[config.mk]
export PLATFORM = asap7
export DESIGN_NAME = vga_fb_arbiter
export DESIGN_NICKNAME = d
export VERILOG_FILES = /design/src/rtl/vga_fb_arbiter.sv
export SDC_FILE = /design/constraint.sdc
export NUM_CORES = 1
export LEC_CHECK = 0
export BUFFER_PORTS_ARGS = -buffer_cell BUFx2_ASAP7_75t_R
export CAP_MARGIN = 20
export CELL_PAD_IN_SITES_DETAIL_PLACEMENT = 0
export CELL_PAD_IN_SITES_GLOBAL_PLACEMENT = 1
export CORE_UTILIZATION = 35
export CORNER = TC
export CTS_CLUSTER_DIAMETER = 30
export DETAILED_ROUTE_END_ITERATION = 7
export PLACE_DENSITY = 0.7
export SLEW_MARGIN = 0
export SYNTH_ARGS = -nofsm -noshare
export SYNTH_HDL_FRONTEND = slang
export SYNTH_SLANG_ARGS = --single-unit
[constraint.sdc]
# times in ps, capacitances in fF
create_clock -name clk -period 370 [get_ports clk]
set_input_delay 18.5 -clock clk [delete_from_list [all_inputs] [get_ports clk]]
set_output_delay 18.5 -clock clk [all_outputs]
set_load 1 [all_outputs]
[src/rtl/vga_fb_arbiter.sv]
// vga_fb_arbiter: shares one single-port frame-buffer RAM between display scan-out and a writer port
module vga_fb_arbiter #(
    parameter int FB_W        = 160,
    parameter int FB_H        = 120,
    parameter int SCALE_SHIFT = 2,
    parameter int ADDR_W      = 15,
    parameter int DATA_W      = 6
) (
    input  logic              clk,
    input  logic              reset,
    input  logic              h_display,
    input  logic              v_display,
    input  logic              h_sync_in,
    input  logic              v_sync_in,
    input  logic              wr_valid,
    input  logic [ADDR_W-1:0] wr_addr,
    input  logic [DATA_W-1:0] wr_data,
    output logic              wr_ready,
    output logic [ADDR_W-1:0] mem_addr,
    output logic              mem_we,
    output logic [DATA_W-1:0] mem_wdata,
    input  logic [DATA_W-1:0] mem_rdata,
    output logic [DATA_W-1:0] pixel,
    output logic              pixel_valid,
    output logic              h_sync_out,
    output logic              v_sync_out,
    output logic              wr_oob
);
    localparam int XW = $clog2(FB_W << SCALE_SHIFT);
    localparam logic [XW-1:0]     X_MAX    = XW'((FB_W << SCALE_SHIFT) - 1);
    localparam logic [ADDR_W:0]   FB_SIZE  = (ADDR_W+1)'(FB_W * FB_H);
    localparam logic [ADDR_W-1:0] ROW_MAX  = ADDR_W'((FB_H - 1) * FB_W);
    localparam logic [ADDR_W-1:0] ROW_STEP = ADDR_W'(FB_W);

    typedef enum logic [1:0] {IDLE, READ, WRITE} state_t;

    state_t                 state;
    logic                   we_ok;
    logic                   disp;
    logic                   in_range;
    logic                   h_prev;
    logic                   v_prev;
    logic                   line_end;
    logic                   frame_end;
    logic [XW-1:0]          x;
    logic [SCALE_SHIFT-1:0] sub;
    logic [ADDR_W-1:0]      row_base;
    logic [2:0]             disp_pipe;
    logic [2:0]             hs_pipe;
    logic [2:0]             vs_pipe;

    assign disp        = h_display & v_display;
    assign wr_ready    = ~reset & ~disp;
    assign in_range    = {1'b0, wr_addr} < FB_SIZE;
    assign line_end    = h_prev & ~h_display & v_display;
    assign frame_end   = v_prev & ~v_display;
    assign mem_we      = (state == WRITE) & we_ok;
    assign pixel_valid = disp_pipe[2];
    assign h_sync_out  = hs_pipe[2];
    assign v_sync_out  = vs_pipe[2];

    // Access FSM: one RAM operation per cycle, display reads always win over the writer
    always_ff @(posedge clk) begin
        if (reset) begin
            state     <= IDLE;
            we_ok     <= 1'b0;
            mem_addr  <= '0;
            mem_wdata <= '0;
            wr_oob    <= 1'b0;
        end else begin
            state <= disp ? READ : wr_valid ? WRITE : IDLE;
            we_ok <= ~disp & wr_valid & in_range;
            if (disp)
                mem_addr <= row_base + ADDR_W'(x >> SCALE_SHIFT);
            else if (wr_valid) begin
                mem_addr  <= wr_addr;
                mem_wdata <= wr_data;
            end
            if (~disp & wr_valid & ~in_range)
                wr_oob <= 1'b1;
        end
    end

    // Scan counters: column, sub-line and row base; frame end outranks line end
    always_ff @(posedge clk) begin
        if (reset) begin
            h_prev   <= 1'b0;
            v_prev   <= 1'b0;
            x        <= '0;
            sub      <= '0;
            row_base <= '0;
        end else begin
            h_prev <= h_display;
            v_prev <= v_display;
            if (frame_end) begin
                x        <= '0;
                sub      <= '0;
                row_base <= '0;
            end else if (line_end) begin
                x   <= '0;
                sub <= sub + 1'b1;
                if (&sub && row_base != ROW_MAX)
                    row_base <= row_base + ROW_STEP;
            end else if (disp && x != X_MAX)
                x <= x + 1'b1;
        end
    end

    // Output pipeline: window and syncs delayed to line up with the returned pixel
    always_ff @(posedge clk) begin
        if (reset) begin
            disp_pipe <= '0;
            hs_pipe   <= '1;
            vs_pipe   <= '1;
            pixel     <= '0;
        end else begin
            disp_pipe <= {disp_pipe[1:0], disp};
            hs_pipe   <= {hs_pipe[1:0], h_sync_in};
            vs_pipe   <= {vs_pipe[1:0], v_sync_in};
            pixel     <= disp_pipe[1] ? mem_rdata : '0;
        end
    end
endmodule

=== Yosys cells after proc, flatten, opt, wreduce, memory -nomap -nowiden ===
Cells that the tools add are included.

* Input port bits: 34
* Output and inout port bits: 33
* Register bits after elaboration: 69
* Word-level logic and storage cells: 52

* Equality and inequality tests: 3
* Bitwise logic cells: 15
* Order comparisons: 1
* Reductions and logical operators: 10
* Mux-type cells: 4
* $add $sub $neg: 4

{| class="wikitable"
|+ Operator list
! cell !! count
|-
| 15-bit 2-to-1 mux || 2
|-
| 15-bit by 8-bit adder with 15-bit output || 1
|-
| 15-bit by 8-bit adder with 15-bit output, second input constant || 1
|-
| 15-bit less-than comparator, second input constant || 1
|-
| 15-bit != test, second input constant || 1
|-
| 10-bit by 1-bit adder with 10-bit output, second input constant || 1
|-
| 10-bit != test, second input constant || 1
|-
| 1-bit bitwise AND || 9
|-
| 1-bit NOT || 6
|-
| 2-bit AND reduction || 3
|-
| 2-bit OR reduction || 3
|-
| 3-bit OR reduction || 1
|-
| 2-bit by 1-bit adder with 2-bit output, second input constant || 1
|-
| 2-bit equality test, second input constant || 1
|-
| 1-bit logical AND || 2
|-
| 2-bit 2-to-1 mux || 1
|-
| 2-bit nonzero test || 1
|-
| 1-bit 2-to-1 mux || 1
|}

=== Logic depth before layout (Yosys ltp) ===
Gate-level depths: netlist of the first run.

* Depth in word-level cells: 4
* Mapped depth: 6
* Depth with buffers taken out: 5

=== Worst setup path before layout of the first run ===
No wires, ideal clock.

* Path kind: reg2reg
* Start: register x[0]
* End: register x[3]
* Stages on the path, launching flop included: 6
* Arrival time: 234.2 ps
* Path slack: 118.6 ps
* Required time: 352.8 ps
* Buffers on the path: 0
* Library setup time: 17.2 ps
* Period minus slack after synthesis: 251.4 ps
* Path through: DFFHQNx1 OR5x1 OR5x1 AND4x1 XNOR2x2 AND2x2

* Cells in the longest elaborated chain, start to end: 2
* Elaborated cells on any way between the ends: 3
* Those cells by class: add/sub: 1; eq/ne: 1; reduce/logical: 1

{| class="wikitable"
|+ Ends and longest elaborated chain
! item !! line !! RTL
|-
| from (decl) || 45 || <nowiki>logic [XW-1:0] x;</nowiki>
|-
| from (signal assigned) || 105 || <nowiki>x <= x + 1'b1;</nowiki>
|-
| parallel branches: the longest is 2 deep, another holds 10-bit by 1-bit adder with 10-bit output || -- ||
|}

Several ways; the timed one is not identified.
A chain may end at the register's enable or synchronous reset.

=== Worst setup path after layout of the first run ===
* Start: register x[0]
* End: register x[9]

Same word-level chain as after synthesis.

==> flow_summary.toml, run 1 <==
[route]
postRouteAntennaNets = 0
drcViolationCount = 0
first_pass_iters = 2
vias_per_cell = 6.08
wl_per_cell_um = 1.65
wl_um = 823
vias = 3042
first_iter_violations = 80

[timing]
slew_headroom_pct = 48.5
hold_slack_ps = 3.69
fin_crit_sh_pct = 71.1
fin_crit_ps = 263
setup_violations = 0
tns_ps = 0
drv_slew = 0
clock.fmax_mhz = 3800
hold_viol_final = 0
tightestPinTransition_ps = 165
skew_ps = 3.60
rsz0062_at_grt = "false"
layout_setup_ws_ps = 107

[grt]
grt.total_usage_pct = 6.14
grt_pass1_vias = 2909
overflow = 0
grt_pass1_wl_um = 1330
grt_max_degree = 40

[cts]
cts.sinks = 63
h-tree-depth = 3
cts_root_buf = "BUFx4"
cts.clk_slew.worst_paths_ps = 23
ctsHoldBuffers = 36
numCtsBuffers = 9
clk_latency_ps = 62
cts_setup_buffers = 0
cts_resized = 0
cts_tree = "built"
clk_path_buf_depth = 2

[placed_design]
pre_cts_ws_ps = 108
gp_congestion = 0.518
post-place-cells = 448
portBuffers = 66
dpl-instance-area_um2 = 47.9
hpwlAfterDp_um = 585

[finish]
fin_area_um2 = 52.9
drive_gt1_share_pct = 44.8
num_antenna_cells = 0
utilization_pct = 44.9
syn_to_final_growth_pct = 25.9
instances_no_fill = 500
nets = 450

[floorplan]
pin_count = 67
die_w_um = 13.0
chipHeight_um = 13.0
die_area_um2 = 168
coreArea_um2 = 118
start_util_pct = 35.6
rows = 40

[synthesis]
syn-cell-area_um2 = 42.0
syn_inst = 318
ys.flop_type = "DFFHQNx1"
yosysMostFrequentCell = "DFFHQNx1"
async_reset_ff_share_pct = 0
synth_common_cells = "DFFHQNx1, INVx1, AND2x2"
yosysWarnings = 1
syn_nets = 353
ys_seq_elements = 63
ys_top_cells_by_area = "DFFHQNx1, OA211x2, INVx1, AND2x2, XNOR2x2"
ys_types = 30
synth_top_cell_area_share_pct = 43.8
ys_seq_area_share_pct = 43.8
post-synth-top-area-cell = "DFFHQNx1"
syn_avg_cell_area_um2 = 0.132

[critical_path]
required_ps = 420
worstPathArrival_ps = 313
rr_endpoint = "x[9]"
critPathMaxFanout = 6
cp-start-kind = "register"
path_class = "register to register"
end_kind = "register"
ff2ff_path_depth = 5
reg2reg_slack_ps = 107
worstReg2RegStart = "x[0]"

[hold_path]
whs_path_depth = 3
min_path_type = "input pin to register"
min_to = "mem_wdata[2]"
hp-start = "wr_data[2]"

[run_status]
outcome = "completed"

[power]
ir_drop_mv = 4.63
power_mw = 0.456
leakagePower_nw = 46.8
power.density_nw_per_um2 = 8630

[flow_run]
drv_cap = 0
==> worst max path at each step <==
stage | from | end | slack (ps) | cells past startpoint
5_1_grt | x[0] | x[9] | 100 | 5
3_3_place_gp | row_base[5] | row_base[5] | 110 | 5
2_1_floorplan | x[0] | x[3] | 119 | 5
4_1_cts | x[0] | x[9] | 108 | 5
6_report | x[0] | x[9] | 107 | 5
3_5_place_dp | row_base[5] | row_base[5] | 108 | 5
==> logic make-up after synthesis <==
logic type / Yosys count / synth area share, %
compound gates: 70 / 19.7
fa+ha+maj: 1 / 0.486
buf+inv: 69 / 8.72
flops: 63 / 43.8
simple gates: 100 / 21.6
xor+xnor: 15 / 5.77
==> sequential cells by signal (all words and copies together), names as in the netlist <==
name	cells
disp_pipe	3
row_base	10
we_ok	1
mem_addr	15
hs_pipe	3
mem_wdata	6
sub	2
wr_oob	1
v_prev	1
vs_pipe	3
state	1
x	10
pixel	6
h_prev	1
==> power by group <==
part / internal, mW / leakage, nW / total, mW / switching, mW
clock network: 0.114 / 3.22 / 0.195 / 0.0811
registers: 0.208 / 14.0 / 0.212 / 0.00369
logic: 0.0271 / 29.6 / 0.0494 / 0.0222
total: 0.349 / 46.8 / 0.456 / 0.107
==> layer usage <==
layer  part of all wire [%]  routed length, µm  global-route usage (%)
M6                        0                  0                       0
M4                      9.8                 81                    2.06
M7                        0                  0                       0
M3                       44                366                    11.6
M5                      3.5                 29                    2.50
M2                       42                346                    14.0
==> layout make-up <==
type                            count  area [µm²]
Fill cell                         608        64.9
Inverter                           51        2.26
Clock buffer                       12        2.00
Multi-Input combinational cell    186        19.9
Clock inverter                      4       0.350
Tap cell                           80        2.33
Timing Repair Buffer              104        7.61
Sequential cell                    63        18.4
==> worst max-delay path, cell delays in order, from the launching register on <==
cell      delay, ps
DFFHQNx1         71
OR5x1            55
OR2x2            32
OR4x1            44
XNOR2x2          31
AND2x2           19
==> cell usage in the layout (no fill, tap or decap) <==
master and n:
AND3x2 1, AO32x1 2, BUFx4 9, BUFx24 2
OR4x1 4, OR3x1 9, AND3x1 14, OA21x2 3
BUFx2 102, AO221x1 4, OAI21x1 10, INVx5 2
FAx1 1, NAND2x1 17, AO22x1 2, AO21x1 20
XNOR2x2 11, AOI211x1 8, NOR2x1 17, OR5x1 5
XNOR2x1 1, AND2x2 21, AND5x1 1, INVx3 3
AO211x2 1, AND4x1 4, INVx1 50, OA211x2 20
XOR2x2 3, BUFx3 2, DFFHQNx1 63, BUFx10 1
OR2x2 7
(Power assumes the default switching activity.)
==> inputs of run 2 (changes only) <==
==> constraint.sdc (replaced) <==
# times in ps, capacitances in fF
create_clock -name clk -period 270 [get_ports clk]
set_input_delay 13.5 -clock clk [delete_from_list [all_inputs] [get_ports clk]]
set_output_delay 13.5 -clock clk [all_outputs]
set_load 1 [all_outputs]
==> run 2 against run 1 <==
Clock skew about the same. Highest routed layer unchanged. Cell count grew 5.4%. Sequential power grew 37%. Critical endpoint is now row_base[12]. Global-route usage up 0.30 points. Worst hold slack worse by 0.62 ps.
==> flow_summary.toml, run 2 (synthesis results as in run 1) <==
[cts]
cts_root_buf = "BUFx4"
h-tree-depth = 3
clk_latency_ps = 62
cts_resized = 0
clk_path_buf_depth = 2
cts_tree = "built"
cts.sinks = 63
cts.clk_slew.worst_paths_ps = 23
numCtsBuffers = 9

[hold_path]
min_path_type = "input pin to register"
hp-start = "mem_rdata[5]"

[grt]
overflow = 0
grt_pass1_vias = 2946
grt_pass1_wl_um = 1370
grt.total_usage_pct = 6.44
grt_max_degree = 29

[floorplan]
chipHeight_um = 13.0
start_util_pct = 35.6
pin_count = 67
die_area_um2 = 168
die_w_um = 13.0
coreArea_um2 = 118
rows = 40

[critical_path]
worstReg2RegStart = "sub[0]"
worstPathArrival_ps = 300
reg2reg_slack_ps = 20
path_class = "register to register"
startpoint = "sub[0]"
required_ps = 320
critPathMaxFanout = 6
cp-start-kind = "register"
end_kind = "register"

[timing]
clock.fmax_mhz = 4010
layout_setup_ws_ps = 20.4
setup_violations = 0
fin_crit_ps = 250
skew_ps = 3.61
tightestPinTransition_ps = 120
drv_slew = 0
rsz0062_at_grt = "false"
fin_crit_sh_pct = 92.4
hold_viol_final = 0
slew_headroom_pct = 62.4
tns_ps = 0

[placed_design]
pre_cts_ws_ps = 18.7
dpl-instance-area_um2 = 49.5
gp_congestion = 0.511
hpwlAfterDp_um = 631
post-place-cells = 466
portBuffers = 66

[power]
seqPwrFrac_pct = 49.9
combPwrFrac_pct = 12.4
internal_power_mw = 0.432
leakagePower_nw = 49.8
power_frac_clock_pct = 37.6
ir_drop_mv = 5.84
power_mw = 0.581
p_switching_mw = 0.148
swShare_pct = 25.5
power.density_nw_per_um2 = 10600

[route]
wl_m3_um = 383
drcViolationCount = 0
wl_m4_um = 81
wl_um = 867
vias = 3070
postRouteAntennaNets = 0
first_pass_iters = 2
wl_per_cell_um = 1.65
wl_m2_um = 377
first_iter_violations = 63
vias_per_cell = 5.83

[finish]
instances_no_fill = 527
num_antenna_cells = 0
largest_register = "mem_addr"
fin_area_um2 = 54.6
largest_reg_flops = 15
top_regs = "mem_addr (15), row_base (10), x (10)"
syn_to_final_growth_pct = 30.1
nets = 477
drive_gt1_share_pct = 48.1
final_cell_mix = "BUFx2, DFFHQNx1, INVx1"
final_common_cell = "BUFx2"

[run_status]
outcome = "completed"

[flow_run]
drv_cap = 0
==> run 2: cell types whose count changed in the layout (fill, tap and decap cells not counted) <==
cell / previous run / this run
BUFx3: 2 / 20
BUFx2: 102 / 111
INVx3: 3 / 5
BUFx10: 1 / 0
BUFx24: 2 / 1
==> run 2: repair_timing <==
action	CTS	global route
setup buffers	0	0
endpoints found under the hold margin	27	3
endpoints found under the setup margin	0	0
hold buffers	42	3
==> run 2: path summary, 6_finish.rpt <==
check / end / depth (start not counted)
hold / removal: pixel[5] / 4
hold reg to reg: vs_pipe[2] / 1
setup / recovery: row_base[12] / 4
setup reg to reg: row_base[12] / 4
==> run 2: area by class of cell <==
| cell class | count | area (µm²) |
|---|---|---|
| Timing Repair Buffer | 131 | 9.84 |
| Fill cell | 593 | 63.2 |
| Multi-Input combinational cell | 186 | 19.9 |
| Inverter | 51 | 2.26 |
| Sequential cell | 63 | 18.4 |
| Clock inverter | 6 | 0.496 |
| Tap cell | 80 | 2.33 |
| Clock buffer | 10 | 1.36 |
==> run 2: critical path, cell delays in order (launching register included) <==
cell      delay, ps
DFFHQNx1         61
OR5x1            66
OR5x1            65
OAI21x1          16
AND3x2           29
==> run 2: metrics by stage <==
step	hold slack (ps)	util, %
4_1_cts	0.896	46.2
3_5_place_dp	37.6	42.0
5_1_grt	0.242	46.3
3_3_place_gp	37.4	42.0
6_report	3.07	46.3
2_1_floorplan	17.1	-
==> run 2: power by group through the flow <==
| stage | logic, mW | clock network (mW) | registers [mW] |
|---|---|---|---|
| floorplan | 0.0400 | 0 | 0.301 |
| global placement | 0.0617 | 0 | 0.301 |
| detailed placement | 0.0617 | 0 | 0.301 |
| CTS | 0.0721 | 0.222 | 0.290 |
| global route | 0.0764 | 0.232 | 0.290 |
| finish | 0.0721 | 0.219 | 0.290 |
==> run 2: layer usage <==
metal  up-vias  GRT usage (%)  part of all wire (%)
M7           -              0                     0
M6           0              0                     0
M5           0           2.13                   2.8
M4          32           2.58                   9.3
M3         132           12.0                    44
M2        1603           15.0                    43
M1        1303              -                     -
==> inputs of run 3 (changes only) <==
--- a/config.mk
+++ b/config.mk
@@ -9,11 +9,11 @@
 export CAP_MARGIN = 20
 export CELL_PAD_IN_SITES_DETAIL_PLACEMENT = 0
 export CELL_PAD_IN_SITES_GLOBAL_PLACEMENT = 1
-export CORE_UTILIZATION = 35
+export CORE_UTILIZATION = 43
 export CORNER = TC
 export CTS_CLUSTER_DIAMETER = 30
 export DETAILED_ROUTE_END_ITERATION = 7
-export PLACE_DENSITY = 0.7
+export PLACE_DENSITY = 0.83
 export SLEW_MARGIN = 0
 export SYNTH_ARGS = -nofsm -noshare
 export SYNTH_HDL_FRONTEND = slang
==> run 3 against run 2 <==
Sequential share of layout area fell by 0.63 points. Fmax fell by 1.8%. Register-to-register slack got worse by 5 ps. Sequential cell count did not move. Critical path depth rose by 1. Core utilization rose by 12 points. Clock power rose by 14%. Critical path type unchanged. Largest cell class unchanged.
==> flow_summary.toml, run 3 (synthesis results as in run 1) <==
[floorplan]
rows = 36
coreArea_um2 = 95.5
die_w_um = 11.9
die_area_um2 = 141
start_util_pct = 43.9
pin_count = 67
chipHeight_um = 11.9

[route]
postRouteAntennaNets = 0
vias_per_cell = 6.07
wl_um = 837
wl_m2_um = 338
first_pass_iters = 3
first_iter_violations = 62
wl_m3_um = 384
wl_per_cell_um = 1.57
drcViolationCount = 0
wl_m4_um = 84
vias = 3228

[timing]
clock.fmax_mhz = 3930
skew_ps = 6.94
fin_crit_ps = 254
tns_ps = 0
drv_slew = 0
fin_crit_sh_pct = 94.2
hold_viol_final = 0
setup_violations = 0
tightestPinTransition_ps = 85.2
rsz0062_at_grt = "false"
slew_headroom_pct = 73.4

[critical_path]
end_kind = "register"
critPathMaxFanout = 4
cp_cell_sequence = "OR5x1, OR2x2, OR4x1, XNOR2x2, AND2x2"
reg2reg_slack_ps = 16
slowest_stage = "DFFHQNx1"
path_class = "register to register"
worstPathArrival_ps = 305
required_ps = 321
slowest_delay_ps = 60
cp-start-kind = "register"

[power]
power_mw = 0.613
power.density_nw_per_um2 = 11000
ir_drop_mv = 4.20
leakagePower_nw = 51.7

[finish]
drive_gt1_share_pct = 49.6
fin_area_um2 = 55.7
fillCellCount = 472
nets = 490
top_regs = "mem_addr (15), row_base (10), x (10)"
num_antenna_cells = 0
utilization_pct = 58.3
syn_to_final_growth_pct = 32.6
largest_reg_flops = 15
final_common_cell = "BUFx2"
final_cell_mix = "BUFx2, DFFHQNx1, INVx1"
largest_register = "mem_addr"

[cts]
cts_resized = 0
clk_latency_ps = 64
cts_root_buf = "BUFx2"
ctsHoldBuffers = 50
cts.sinks = 63
cts.clk_slew.worst_paths_ps = 35
h-tree-depth = 3
cts_tree = "built"
clk_path_buf_depth = 2
numCtsBuffers = 9
cts_setup_buffers = 0

[placed_design]
dpl-instance-area_um2 = 49.4
gp_congestion = 0.554
portBuffers = 66
hpwlAfterDp_um = 590

[grt]
grt_pass1_vias = 3036
grt_pass1_wl_um = 1320
overflow = 0
grt.total_usage_pct = 7.32
grt_max_degree = 26

[run_status]
outcome = "completed"

[hold_path]
min_path_type = "input pin to register"

[flow_run]
drv_cap = 0
## run 3: critical path, delay by kind of cell (launching register included)
kind,cells,cell delay [ps]
flops,1,60
simple gates,4,150
xor+xnor,1,31
## run 3: power breakdown
part / total (mW) / switching, mW / leakage [nW] / internal, mW
combinational: 0.0743 / 0.0323 / 34.8 / 0.0420
clock: 0.250 / 0.106 / 2.88 / 0.144
sequential: 0.289 / 0.00469 / 14.0 / 0.284
total: 0.613 / 0.143 / 51.7 / 0.470
## run 3: stage by stage
step / instances / worst slack (ps) / hold WS (ps)
6_report: 532 / 15.7 / 5.68
3_3_place_gp: 460 / 21.4 / 37.4
4_1_cts: 526 / 18.8 / 0.304
3_5_place_dp: 460 / 19.1 / 37.7
2_1_floorplan: 318 / 18.6 / 17.1
5_1_grt: 532 / 11.8 / 1.97
## run 3: worst paths after layout
path / start / endpoint / cells past startpoint
max: x[2] / x[9] / 5
min: wr_addr[11] / we_ok / 4
max reg2reg: x[2] / x[9] / 5
min reg2reg: hs_pipe[1] / hs_pipe[2] / 1
## run 3: per-layer routing
layer,up-vias,global-route usage (%),part of all wire (%)
M1,1330,-,-
M2,1706,16.0,40
M3,155,14.7,46
M4,37,2.66,10
M5,0,2.46,3.5
M6,0,0,0
M7,-,0,0
## run 3: cell type report
| type | count | area, µm² | area share (%) |
|---|---|---|---|
| timing repair buffer | 144 | 10.8 | 19.4 |
| multi-input combinational | 186 | 19.9 | 35.8 |
| sequential | 63 | 18.4 | 33.0 |
| clock inverter | 2 | 0.146 | 0.262 |
| clock buffer | 14 | 2.01 | 3.62 |
| inverter | 51 | 2.26 | 4.06 |
| tap | 72 | 2.10 | 3.77 |
